### src/rtl/mem_port_arbiter.sv
// mem_port_arbiter
//
// Shares one RAM port between the instruction-fetch requester and the data-memory requester.
// Data wins by default. A streak counter makes a pending fetch win after MAX_DSTREAK
// consecutive data grants that each had a fetch waiting, so fetch cannot starve.
// Every access is a request/ready transaction. The requester's wait output stays high
// until the RAM signals ready.
//
// Ports:
//   CLK, RST           clock (rising edge), synchronous active-high reset
//   iREN, iaddr        instruction read request and address
//   iwait, iload       instruction stall (low only in the completion cycle) and fetched word
//   dREN, dWEN         data read / write request (both high is treated as a write)
//   daddr, dstore      data address and write data
//   dwait, dload       data stall (low only in the completion cycle) and read data
//   ramREN, ramWEN     registered RAM read / write strobes
//   ramaddr, ramstore  registered RAM address and write data
//   ramload, ram_ready RAM read data and access-complete flag

module mem_port_arbiter #(
   parameter int unsigned ADDR_W      = 32,
   parameter int unsigned DATA_W      = 32,
   parameter int unsigned MAX_DSTREAK = 4
) (
   input  logic              CLK,
   input  logic              RST,
   // instruction requester
   input  logic              iREN,
   input  logic [ADDR_W-1:0] iaddr,
   output logic              iwait,
   output logic [DATA_W-1:0] iload,
   // data requester
   input  logic              dREN,
   input  logic              dWEN,
   input  logic [ADDR_W-1:0] daddr,
   input  logic [DATA_W-1:0] dstore,
   output logic              dwait,
   output logic [DATA_W-1:0] dload,
   // RAM port
   output logic              ramREN,
   output logic              ramWEN,
   output logic [ADDR_W-1:0] ramaddr,
   output logic [DATA_W-1:0] ramstore,
   input  logic [DATA_W-1:0] ramload,
   input  logic              ram_ready
);

   localparam logic [3:0] MaxStreak = 4'(MAX_DSTREAK);
   localparam logic [3:0] StreakSat = 4'd15;

   typedef enum logic [1:0] {StIdle, StIacc, StDacc} state_e;

   state_e            state_q, state_d;
   logic [3:0]        dstreak_q, dstreak_d;
   logic              ireq_g_q, ireq_g_d;     // fetch was pending when the data access was granted
   logic              ram_ren_q, ram_ren_d;
   logic              ram_wen_q, ram_wen_d;
   logic [ADDR_W-1:0] ram_addr_q, ram_addr_d;
   logic [DATA_W-1:0] ram_store_q, ram_store_d;
   logic [DATA_W-1:0] iload_q, iload_d;
   logic [DATA_W-1:0] dload_q, dload_d;

   logic ireq, dreq;
   logic i_done, d_done;

   assign ireq = iREN;
   assign dreq = dREN | dWEN;

   always_comb begin
      state_d     = state_q;
      dstreak_d   = dstreak_q;
      ireq_g_d    = ireq_g_q;
      ram_ren_d   = ram_ren_q;
      ram_wen_d   = ram_wen_q;
      ram_addr_d  = ram_addr_q;
      ram_store_d = ram_store_q;
      iload_d     = iload_q;
      dload_d     = dload_q;
      i_done      = 1'b0;
      d_done      = 1'b0;

      unique case (state_q)
         StIdle: begin
            // Strobes are registered, so they appear the cycle after the grant.
            if (dreq && (!ireq || (dstreak_q < MaxStreak))) begin
               state_d     = StDacc;
               ireq_g_d    = ireq;
               ram_addr_d  = daddr;
               ram_store_d = dstore;
               ram_wen_d   = dWEN;    // dREN & dWEN together is treated as a write
               ram_ren_d   = ~dWEN;
            end else if (ireq) begin
               state_d    = StIacc;
               ram_addr_d = iaddr;
               ram_ren_d  = 1'b1;
               ram_wen_d  = 1'b0;
            end
         end
         StIacc: begin
            if (ram_ready) begin
               i_done    = 1'b1;
               state_d   = StIdle;
               dstreak_d = '0;
               ram_ren_d = 1'b0;
               ram_wen_d = 1'b0;
               iload_d   = ramload;
            end
         end
         StDacc: begin
            if (ram_ready) begin
               d_done    = 1'b1;
               state_d   = StIdle;
               ram_ren_d = 1'b0;
               ram_wen_d = 1'b0;
               if (!ram_wen_q) begin
                  dload_d = ramload;
               end
               if (ireq_g_q) begin
                  dstreak_d = (dstreak_q == StreakSat) ? StreakSat : dstreak_q + 4'd1;
               end else begin
                  dstreak_d = '0;
               end
            end
         end
         default: state_d = StIdle;
      endcase

      // A transaction abandoned by reset must not signal completion to its requester.
      if (RST) begin
         i_done = 1'b0;
         d_done = 1'b0;
      end
   end

   always_ff @(posedge CLK) begin
      if (RST) begin
         state_q     <= StIdle;
         dstreak_q   <= '0;
         ireq_g_q    <= 1'b0;
         ram_ren_q   <= 1'b0;
         ram_wen_q   <= 1'b0;
         ram_addr_q  <= '0;
         ram_store_q <= '0;
         iload_q     <= '0;
         dload_q     <= '0;
      end else begin
         state_q     <= state_d;
         dstreak_q   <= dstreak_d;
         ireq_g_q    <= ireq_g_d;
         ram_ren_q   <= ram_ren_d;
         ram_wen_q   <= ram_wen_d;
         ram_addr_q  <= ram_addr_d;
         ram_store_q <= ram_store_d;
         iload_q     <= iload_d;
         dload_q     <= dload_d;
      end
   end

   assign iwait    = ~i_done;
   assign iload    = i_done ? ramload : iload_q;
   assign dwait    = ~d_done;
   assign dload    = (d_done && !ram_wen_q) ? ramload : dload_q;
   assign ramREN   = ram_ren_q;
   assign ramWEN   = ram_wen_q;
   assign ramaddr  = ram_addr_q;
   assign ramstore = ram_store_q;

endmodule

### config.mk
export PLATFORM = asap7
export DESIGN_NAME = mem_port_arbiter
export DESIGN_NICKNAME = d
export VERILOG_FILES = /design/src/rtl/mem_port_arbiter.sv
export SDC_FILE = /design/constraint.sdc
export NUM_CORES = 1
export LEC_CHECK = 0
export ABC_AREA = 1
export BUFFER_PORTS_ARGS = -buffer_cell BUFx2_ASAP7_75t_R
export CORE_MARGIN = 1
export CORE_UTILIZATION = 26
export CORNER = BC
export CTS_BUF_LIST = BUFx4_ASAP7_75t_R
export CTS_CLUSTER_DIAMETER = 20
export DETAILED_ROUTE_END_ITERATION = 16
export GPL_ROUTABILITY_DRIVEN = 0
export PLACE_DENSITY = 0.6
export SLEW_MARGIN = 20
export SYNTH_ARGS = -nofsm -noshare
export SYNTH_HDL_FRONTEND = slang
export SYNTH_SLANG_ARGS = --single-unit
### constraint.sdc
# times in ps, capacitances in fF
create_clock -name CLK -period 470 [get_ports CLK]
set_input_delay 0 -clock CLK [delete_from_list [all_inputs] [get_ports CLK]]
set_output_delay 0 -clock CLK [all_outputs]
set_load 1 [all_outputs]
Yosys cells after proc, flatten, opt, wreduce, memory -nomap -nowiden
Index checks and enable logic that the tools add are counted.
- register bits after elaboration: 137
- input port bits: 134
- word-level logic and storage cells: 65
- output and inout port bits: 132
- magnitude comparators: 1
- muxes and demuxes: 25
- equality and inequality tests: 7
- reduce and logical (&&, ||, !) cells: 17
- bitwise operators: 5
- $add $sub $neg: 1
- operators with widths (cell ; count):
    $mux W32 ; 4
    $mux W4 ; 4
    $mux W1 ; 10
    $reduce_and A3 Y1 ; 3
    $pmux W4 S2 ; 1
    $reduce_and A2 Y1 ; 4
    $mux W2 ; 3
    $reduce_bool A2 Y1 ; 3
    $add A4 B1 Y4 const B ; 1
    $eq A4 B4 Y1 const B ; 1
    $lt A4 B3 Y1 const B ; 1
    $ne A2 B2 Y1 const B ; 2
    $not A1 Y1 ; 4
    $pmux W1 S2 ; 2
    $pmux W2 S2 ; 1
    $ne A3 B3 Y1 const B ; 1
    $eq A2 B1 Y1 const B ; 1
    $eq A2 B2 Y1 const B ; 1
    $logic_and A1 B1 Y1 ; 2
    $logic_not A1 Y1 ; 2
    $logic_not A2 Y1 ; 1
    $ne A2 B1 Y1 const B ; 1
    $reduce_or A2 Y1 ; 1
    $logic_or A1 B1 Y1 ; 1
    $or A1 B1 Y1 ; 1

Longest topological paths before layout
Gate-level depths: netlist (run 1).
- word-level depth: 5
- gate-level depth with buffers: 8
- mapped depth without buffers: 6

Least setup slack after synthesis (run 1)
No wires, ideal clock.
- kind: flip-flop to flip-flop
- start point: register state_q[0]
- end point: register ram_addr_q[15], in the netlist ramaddr[15]
- data arrival time: 160.8 ps
- buffers on the path: 2
- clock period less this slack: 175.8 ps
- library setup time: 14.9 ps
- path slack: 294.2 ps
- data required time: 455.1 ps
- cell stages (with the launch flop): 7
- cell sequence: DFFHQNx1 NAND2x1 AOI21x1 BUFx3 BUFx2 OA21x2 AOI21x1
- longest elaborated chain between the ends: 2
- RTL lines (what ; line ; text):
    start: declaration ; 53 ; state_e state_q, state_d;
    start signal: assignment ; 137 ; state_q <= StIdle;
    start signal: assignment ; 147 ; state_q <= state_d;
    $logic_not A2 Y1 ; 82 ; unique case (state_q)
    $reduce_and A2 Y1 (no line) ; - ;
    end signal: assignment ; 152 ; ram_addr_q <= ram_addr_d;
    end: declaration ; 58 ; logic [ADDR_W-1:0] ram_addr_q, ram_addr_d;
Every way passes these cells.
A chain may end at the register's enable or synchronous reset.

Final worst setup path (run 1)
- start point: register state_q[0]
- end point: output dload[8]
- longest elaborated chain between the ends: 5
- RTL lines (what ; line ; text):
    $eq A2 B2 Y1 ; 82 ;
    $mux W1 ; 82 ;
    $mux W1 ; 129 ; if (RST) begin
    $logic_and A1 B1 Y1 ; 162 ; assign dload = (d_done && !ram_wen_q) ? ramload : dload_q;
    $mux W32 ; 162 ;
    end: declaration ; 38 ; output logic [DATA_W-1:0] dload,
Every way passes these cells.

==> results.txt, run 1 <==
----------------------------------------------------
[Status]
  Status ... finished with violations
  Failing checks ... hold timing

[Power]
  Internal power consumption ... 825 uW
  Share of power burned in the clock network ... 24.1%
  P_sw ... 396 uW
  IR Drop Worst-Case VDD ... 0.00216 V
  Proportion of power drawn by combinational gates ... 34.2%
  Fraction of power consumed by sequential logic ... 41.6%
  LEAKAGE ... 100 nW
  Post-route total power ... 1.22 mW
  Switching part of the total power ... 32.4%
  PwrDens ... 7460 mW/mm^2

[Critical path]
  Arrival time at the worst endpoint ... 320 ps
  Type of the setup path with the least slack ... reg2out
  Worst setup SP type ... register
  Critical path required time ... 470 ps
  Cell chain of the critical path ... INVx3 > NOR2x2 > NAND2x2 > NOR2x2 > BUFx6f > NAND2x2 > OAI21x1 > BUFx2
  Worst reg2reg path startpoint ... state_q[1]
  Cell with the biggest individual delay on the critical path ... DFFHQNx1_ASAP7_75t_R
  Highest cell delay on the worst timing path ... 59 ps
  Highest fanout seen on the critical path ... 64
  Critical path capture point type ... output pin
  Start point of the critical path ... state_q[0]

[Logic synthesis]
  Count of state elements after synthesis ... 137
  Post-synthesis compound-gate area fraction ... 29.0%
  Largest area contributor in the synthesized netlist ... DFFHQNx1_ASAP7_75t_R
  Proportion of synthesized flip-flops having asynchronous set or reset ... 0%
  Top post-synthesis cells by count ... DFFHQNx1_ASAP7_75t_R (137), OAI21x1_ASAP7_75t_R (134), INVx1_ASAP7_75t_R (107), NOR2x1_ASAP7_75t_R (102), AO21x1_ASAP7_75t_R (66)
  Leading cell types by total area after synthesis ... DFFHQNx1_ASAP7_75t_R (39%), OAI21x1_ASAP7_75t_R (15%), NOR2x1_ASAP7_75t_R (8.7%)
  Number of nets in the synthesized netlist ... 938
  Warnings from Yosys ... 1
  Avg Inst Size Synth ... 0.127 sq um
  Most instantiated library cell after synthesis ... DFFHQNx1_ASAP7_75t_R
  Area of the mapped netlist ... 102 sq um
  Area fraction in and, or, nand and nor cells after synthesis ... 21.5%
  Most frequently used flop master after synthesis ... DFFHQNx1_ASAP7_75t_R
  Adder-cell area share of the yosys netlist ... 0%
  Cells after Synth ... 804
  Dominant combinational cell family by area after synthesis ... compound AO/OA/AOI/OAI gates
  Xor and xnor fraction of the mapped netlist area ... 0.313%
  Sequential element share of the synthesized area ... 39.0%
  Portion of synthesized cell area occupied by the leading cell type ... 39.0%
  Netlist cell types ... 21

[Clock network]
  Clock tree from TritonCTS ... built
  Largest buffer count on any clock path ... 2
  Worst-path clk slew ... 19 ps
  Total CTS buffers ... 17
  Clock insertion delay at the later pin of the skew report ... 57 ps
  Post_cts resized ... 0
  H-tree levels ... 4
  Num Clock Sinks ... 137
  Clock root buffer master ... BUFx4_ASAP7_75t_R

[GRT]
  M4 Track Usage GR ... 4.33%
  Pin count of the biggest net entering global routing ... 68
  Global Route M3 Usage ... 11.3%
  Most Crowded Layer GR ... M2
  Overflow left after global routing ... 0
  Global-route wire length before repair ... 4010 microns
  M2 Track Usage GR ... 14.2%
  Total Routing Usage GR ... 6.49%
  Vias in the first global route ... 8,364

[STA]
  Final count of hold timing violations ... 6
  Worst Hold Slack ... -21.5 ps
  Worst slew margin relative to its limit ... 15.8%
  Count of pins over their slew limit ... 0
  Slew at the pin with the worst max-slew slack ... 269 ps
  Worst-case clock skew ... 3.75 ps
  Post-layout min period ... 320 ps
  Period utilisation layout ... 68.1%
  Final setup violation count ... 0
  Max Fclk ... 3120 MHz
  Unrepaired setup endpoints after global routing ... false
  Total negative slack for setup checks ... 0 ps

[Route]
  Remaining number of nets flagged by the antenna check after routing ... 0
  Via/cell ratio ... 5.63
  Routed length on M2 ... 1090 microns
  Total M3 wirelength after detailed routing ... 1280 microns
  Aggregate routed wire length ... 2850 microns
  Wire length on M4 ... 357 microns
  Iteration-0 DRC count of the detailed router ... 108
  Vias after detailed routing ... 9,787
  Number of remaining DRC errors ... 0
  Wirelength per Cell ... 1.64 microns
  Number of optimization iterations in the first detailed-route pass ... 4

[Floorplanning]
  Area of the placeable core ... 391 sq um
  Initial cell density of the core ... 26.2%
  Top-Level Pins ... 266
  Number of placement rows ... 73
  Y dimension of the die ... 21.9 microns
  Die area ... 478 sq um
  Width of the die ... 21.9 microns

[Min path]
  Min-Delay Path Class ... in2reg
  Hold path start ... iaddr[26]

[Place]
  Number of buffers added on ports ... 265
  Placement Cell Area ... 122 sq um
  Estimated wirelength of the detail-placed design ... 1690 microns

[Cells and area]
  Layout cell share with drive strength beyond 1 ... 59.6%
  Area delta synth->final ... 59.7%
  Number of antenna cells inserted ... 0
  Area of all placed cells without fillers ... 164 sq um
  Final standard cell utilization of the core ... 41.9%
  Final-stage net count ... 1,713

[Job]
  Max-cap violations ... 0

----------------------------------------------------
metal layers:
layer | part of all wire (%) | vias to the layer above
M5 | 4.0 | 0
M2 | 38 | 5024
M3 | 45 | 532
M6 | 0 | 0
M1 | - | 4092
M7 | 0 | -
M4 | 13 | 139
kinds of logic (layout without fill, tap and decap cells):
family,Yosys count,after routing
buffers and inverters,162,950
xor gates and xnor gates,2,2
and+or+nand+nor,227,227
AOI/OAI and AO/OA,276,276
DFF,137,137
per-stage QoR:
step	std cells	setup WS (ps)
after floorplan	804	294
after global placement	1171	214
after global routing	1738	134
after CTS	1448	153
final	1738	150
after detailed placement	1172	212
sequential cells by signal, indices dropped and copies added, names as in the netlist:
signal	cells
dload_q	32
dstreak_q	4
iload_q	32
ireq_g_q	1
ramREN	1
ramWEN	1
ramaddr	32
ramstore	32
state_q	2
final cells by class:
type	count	area (sq um)
fillers	1777	227
clock buffers	17	1.74
multi-input cells	505	52.2
flip-flops and latches	137	39.9
inverters	110	4.88
repair buffers	808	59.3
well taps	146	4.26
clock inverters	15	1.27
placed cells by master, fill, tap and decap left out, drive strengths merged:
cell	synthesis	final
DFFHQN	137	137
AND2	34	34
XNOR2	1	1
OAI21	134	134
NOR2	106	106
OA21	34	34
AOI21	42	42
XOR2	1	1
BUF	52	825
OR4	1	1
INV	110	125
NAND3	3	3
NAND2	83	83
AO21	66	66
path summary, 6_finish.rpt:
| path | end | slack (ps) | cells past startpoint |
|---|---|---|---|
| worst min-delay path | ramaddr[26] | -21 | 5 |
| worst max register to register | ramstore[24] | 180 | 7 |
| worst max-delay path | dload[8] | 150 | 8 |
| worst min register to register | dload_q[13] | 37 | 1 |
worst max-delay path: cells and delay by family, from the launching register on:
family | cells | cell delay [ps]
compound gates | 1 | 12
buf+inv | 3 | 68
flops | 1 | 59
simple gates | 4 | 72
what timing repair did:
action	CTS	global route
setup buffers	0	0
hold buffers	244	290
hold endpoints to repair	137	133
power by group through the flow:
stage               combinational, mW  sequential [mW]  clock (mW)
global route                    0.437            0.509       0.314
CTS                             0.356            0.508       0.304
detailed placement              0.292            0.524           0
floorplan                       0.206            0.522           0
finish                          0.418            0.508       0.295
global placement                0.291            0.524           0
No activity file was read; power rests on OpenSTA's default activity.
==> inputs of run 2 (changes only) <==
Clock period 470 ps to 310 ps, I/O delays scaled along.
==> run 2 against run 1 <==
The run still ends with hold timing unresolved. Wire length is 0.84% higher. Non-clock buffer count is 6 higher. Sequential cell count stayed put. First-iteration DRC count is 44% higher. Setup slack worse by 130 ps. Cell area is 0.34% higher. Utilization is 0.14 points higher. Cell count is 0.35% higher. Largest cell class unchanged.
==> results.txt, run 2 (synthesis gave the netlist of run 1 again) <==
----------------------------------------------------
[Status]
  Status ... finished with violations
  Failing checks ... hold timing

[Clock network]
  Clock tree from TritonCTS ... built
  Worst-path clk slew ... 18 ps
  Num Clock Sinks ... 137
  Clock root buffer master ... BUFx4_ASAP7_75t_R
  Clock insertion delay at the later pin of the skew report ... 57 ps
  Largest buffer count on any clock path ... 2
  Total CTS buffers ... 17
  H-tree levels ... 4
  Post_cts resized ... 0

[Route]
  Number of remaining DRC errors ... 0
  Number of optimization iterations in the first detailed-route pass ... 4
  Routed length on M2 ... 1090 microns
  Remaining number of nets flagged by the antenna check after routing ... 0
  Total M3 wirelength after detailed routing ... 1320 microns
  Wire length on M4 ... 360 microns
  Wirelength per Cell ... 1.65 microns
  Aggregate routed wire length ... 2870 microns
  Via/cell ratio ... 5.64
  Iteration-0 DRC count of the detailed router ... 155
  Vias after detailed routing ... 9,841

[GRT]
  Total Routing Usage GR ... 6.56%
  Pin count of the biggest net entering global routing ... 66
  Vias in the first global route ... 8,425
  Global-route wire length before repair ... 4040 microns
  Overflow left after global routing ... 0

[Critical path]
  Start point of the critical path ... state_q[0]
  Cell chain of the critical path ... INVx3 > NOR2x2 > NAND2x2 > NOR2x2 > BUFx6f > NAND2x1 > OAI21x1 > BUFx2
  Worst setup SP type ... register
  Highest cell delay on the worst timing path ... 59 ps
  Worst reg2reg path startpoint ... dstreak_q[3]
  Critical path capture point type ... output pin
  Arrival time at the worst endpoint ... 290 ps
  Highest fanout seen on the critical path ... 21
  Cell with the biggest individual delay on the critical path ... DFFHQNx1_ASAP7_75t_R
  Critical path required time ... 310 ps
  Cell repeated most along the worst path ... NOR2x2_ASAP7_75t_R
  Type of the setup path with the least slack ... reg2out

[Cells and area]
  Most frequent cells in the layout ... BUFx2_ASAP7_75t_R (801), DFFHQNx1_ASAP7_75t_R (137), OAI21x1_ASAP7_75t_R (134)
  Leading cell type in the layout, fill and taps excluded ... BUFx2_ASAP7_75t_R
  Area delta synth->final ... 60.2%
  Final standard cell utilization of the core ... 42.0%
  Number of antenna cells inserted ... 0
  Total area of multi-input combinational cells ... 52.2 sq um
  Area of all placed cells without fillers ... 164 sq um
  Final-stage net count ... 1,719
  Layout cell share with drive strength beyond 1 ... 59.8%
  Total of fill cells in the finished design ... 1,807
  Area taken by flip-flops and latches ... 39.9 sq um

[Min path]
  Min-Delay Path Class ... in2reg
  Hold path start ... iaddr[1]

[Power]
  IR Drop Worst-Case VDD ... 0.00273 V
  Post-route total power ... 1.83 mW
  LEAKAGE ... 101 nW
  PwrDens ... 11,100 mW/mm^2

[STA]
  Worst Hold Slack ... -21.2 ps
  Final count of hold timing violations ... 3
  Worst slew margin relative to its limit ... 36.7%
  Count of pins over their slew limit ... 0
  Slew at the pin with the worst max-slew slack ... 203 ps
  Total negative slack for setup checks ... 0 ps
  Post-layout min period ... 290 ps
  Max Fclk ... 3450 MHz
  Worst-case clock skew ... 3.97 ps
  Unrepaired setup endpoints after global routing ... false
  Final setup violation count ... 0
  Period utilisation layout ... 93.5%

[Place]
  Estimated wirelength of the detail-placed design ... 1730 microns
  Number of buffers added on ports ... 265
  Placement Cell Area ... 122 sq um

[Floorplanning]
  Area of the placeable core ... 391 sq um
  Initial cell density of the core ... 26.2%
  Top-Level Pins ... 266
  Die area ... 478 sq um
  Y dimension of the die ... 21.9 microns
  Width of the die ... 21.9 microns
  Number of placement rows ... 73

[Job]
  Max-cap violations ... 0

----------------------------------------------------
## run 2: cell count changes in the layout (fill, tap and decap cells not counted), moves of 2 or more
cell	before	now
BUFx6f_ASAP7_75t_R	5	8
INVx5_ASAP7_75t_R	3	0
INVx3_ASAP7_75t_R	3	5
BUFx2_ASAP7_75t_R	799	801
## run 2: worst paths after layout
path	end	slack, ps	cells after the start
setup / recovery	dload[0]	20	8
hold / removal	ramaddr[1]	-21	5
setup reg to reg	ramaddr[25]	42	8
hold reg to reg	dload_q[20]	37	1
## run 2: worst max-delay path: cells and delay by family, from the launching register on
| family | cells | cell delay (ps) |
|---|---|---|
| compound gates | 1 | 11 |
| buf+inv | 3 | 68 |
| flops | 1 | 59 |
| simple gates | 4 | 82 |
## run 2: power by group
group | internal, mW | switching (mW)
clock network | 0.160 | 0.274
registers | 0.741 | 0.0299
logic | 0.343 | 0.282
## run 2: layer usage
layer	GRT usage [%]	part of all wire, %	up-vias
M1	-	-	4104
M2	14.1	38	5046
M3	11.6	46	569
M4	4.54	13	122
M5	2.27	3.6	0
M6	0	0	0
M7	0	0	-
## run 2: what timing repair did
action	CTS	global route
setup buffers	0	0
hold buffers	244	292
hold endpoints to repair	137	128
## run 2: final cells by class
cell class / instances / area share, %
sequential: 137 / 24.3
clock buffer: 18 / 1.12
tap: 146 / 2.59
clock inverter: 14 / 0.639
inverter: 110 / 2.97
multi-input combinational: 505 / 31.8
timing repair buffer: 814 / 36.5
## run 2: metrics by stage
step / cells / worst slack [ps]
6_report: 1744 / 20.0
5_1_grt: 1744 / 1.82
4_1_cts: 1452 / 15.5
3_5_place_dp: 1176 / 82.4
3_3_place_gp: 1176 / 85.7
2_1_floorplan: 804 / 134
==> inputs of run 3 (changes only) <==
Settings changed: MAX_ROUTING_LAYER set to M5.
==> run 3 against run 2 <==
The flow still finishes with violations (hold timing). Clock power up 1%. Cell count down 0.11%. Highest routed layer unchanged. Critical endpoint is now dload[1]. Clock skew down 0.54 ps. Critical path type unchanged.
==> results.txt, run 3 (synthesis gave the netlist of run 1 again) <==
----------------------------------------------------
[Status]
  Status ... finished with violations
  Failing checks ... hold timing

[Critical path]
  Type of the setup path with the least slack ... reg2out
  Worst setup SP type ... register
  Critical path capture point type ... output pin
  Highest fanout seen on the critical path ... 21
  Arrival time at the worst endpoint ... 296 ps
  Critical path required time ... 310 ps

[Cells and area]
  Most frequent cells in the layout ... BUFx2_ASAP7_75t_R (800), DFFHQNx1_ASAP7_75t_R (137), OAI21x1_ASAP7_75t_R (134)
  Total of fill cells in the finished design ... 1,791
  Number of antenna cells inserted ... 0
  Leading cell type in the layout, fill and taps excluded ... BUFx2_ASAP7_75t_R
  Layout cell share with drive strength beyond 1 ... 59.7%
  Area delta synth->final ... 60.1%
  Area taken by flip-flops and latches ... 39.9 sq um
  Final-stage net count ... 1,718
  Total area of multi-input combinational cells ... 52.2 sq um
  Finished Layout Cells ... 1,742

[STA]
  Worst slew margin relative to its limit ... 29.4%
  Unrepaired setup endpoints after global routing ... false
  Slew at the pin with the worst max-slew slack ... 226 ps
  Final count of hold timing violations ... 3
  Total negative slack for setup checks ... 0 ps
  Final setup violation count ... 0
  Max Fclk ... 3380 MHz
  Worst-case clock skew ... 3.43 ps
  Count of pins over their slew limit ... 0
  Period utilisation layout ... 95.5%
  Worst Hold Slack ... -21.7 ps
  Post-layout min period ... 296 ps

[GRT]
  Vias in the first global route ... 8,471
  Global-route wire length before repair ... 4030 microns
  Overflow left after global routing ... 0
  Total Routing Usage GR ... 8.48%
  Pin count of the biggest net entering global routing ... 66

[Clock network]
  Post_cts resized ... 0
  Worst-path clk slew ... 18 ps
  Num Clock Sinks ... 137
  Largest buffer count on any clock path ... 2
  Total CTS buffers ... 17
  Clock insertion delay at the later pin of the skew report ... 57 ps
  Clock tree from TritonCTS ... built
  Clock root buffer master ... BUFx4_ASAP7_75t_R
  H-tree levels ... 4

[Route]
  Wire length on M4 ... 326 microns
  Total M3 wirelength after detailed routing ... 1330 microns
  Iteration-0 DRC count of the detailed router ... 132
  Routed length on M2 ... 1130 microns
  Vias after detailed routing ... 9,839
  Wirelength per Cell ... 1.67 microns
  Aggregate routed wire length ... 2910 microns
  Number of remaining DRC errors ... 0
  Via/cell ratio ... 5.65
  Remaining number of nets flagged by the antenna check after routing ... 0
  Number of optimization iterations in the first detailed-route pass ... 4

[Place]
  Number of placed cells counting well taps ... 1,176
  Number of buffers added on ports ... 265
  Estimated wirelength of the detail-placed design ... 1740 microns

[Floorplanning]
  Number of placement rows ... 73
  Y dimension of the die ... 21.9 microns
  Die area ... 478 sq um
  Width of the die ... 21.9 microns
  Area of the placeable core ... 391 sq um
  Top-Level Pins ... 266
  Initial cell density of the core ... 26.2%

[Min path]
  Min-Delay Path Class ... in2reg

[Job]
  Max-cap violations ... 0

[Power]
  LEAKAGE ... 101 nW
  IR Drop Worst-Case VDD ... 0.00280 V
  PwrDens ... 11,200 mW/mm^2

----------------------------------------------------
==> run 3: changes by cell type in the layout (fill, tap and decap cells not counted), sizes merged <==
cell,delta
INV,-2
==> run 3: final timing paths <==
kind	slack (ps)	depth (start not counted)	endpoint	from
max	14	8	dload[1]	state_q[0]
min	-22	5	ramaddr[14]	iaddr[14]
max reg2reg	56	7	ramaddr[24]	dstreak_q[3]
min reg2reg	37	1	dload_q[26]	dload_q[26]
==> run 3: worst max-delay path: stages, from the launching register on <==
cell and delay (ps):
DFFHQNx1_ASAP7_75t_R 59, INVx3_ASAP7_75t_R 16, NOR2x2_ASAP7_75t_R 14, NAND2x2_ASAP7_75t_R 15, NOR2x2_ASAP7_75t_R 29, BUFx6f_ASAP7_75t_R 31, NAND2x1_ASAP7_75t_R 27, OAI21x1_ASAP7_75t_R 11
BUFx2_ASAP7_75t_R 16
==> run 3: final cells by class <==
type                    count  share of cell area, %
multi-input cells         505                   31.8
repair buffers            813                   36.5
well taps                 146                   2.59
clock inverters            12                  0.586
clock buffers              19                   1.18
flip-flops and latches    137                   24.3
inverters                 110                   2.98
==> run 3: timing repair <==
| item | 4_1_cts | 5_1_grt |
|---|---|---|
| endpoints found under the hold margin | 137 | 132 |
| hold buffers | 244 | 291 |
| setup buffers | 0 | 0 |
==> run 3: power by group <==
group / internal, mW / total (mW) / switching (mW)
combinational: 0.345 / 0.629 / 0.283
sequential: 0.741 / 0.771 / 0.0302
clock: 0.167 / 0.441 / 0.274
==> run 3: layer usage <==
layer / up-vias / global-route usage (%) / share of wire (%)
M7: - / - / 0
M6: 0 / - / 0
M5: 0 / 2.42 / 4.2
M4: 141 / 4.01 / 11
M3: 554 / 11.4 / 46
M2: 5043 / 14.5 / 39
M1: 4101 / - / -
==> run 3: per-stage QoR <==
step | hold WS [ps] | power, mW | util [%] | cell area [sq um] | setup slack [ps]
2_1_floorplan | 2.61 | 1.10 | - | 102 | 134
3_3_place_gp | 16.6 | 1.23 | 31.3 | 122 | 86.5
3_5_place_dp | 16.9 | 1.23 | 31.3 | 122 | 81.9
4_1_cts | -46.4 | 1.76 | 36.6 | 143 | 15.3
5_1_grt | -26.0 | 1.90 | 42.0 | 164 | 1.21
6_report | -21.7 | 1.84 | 42.0 | 164 | 14.1
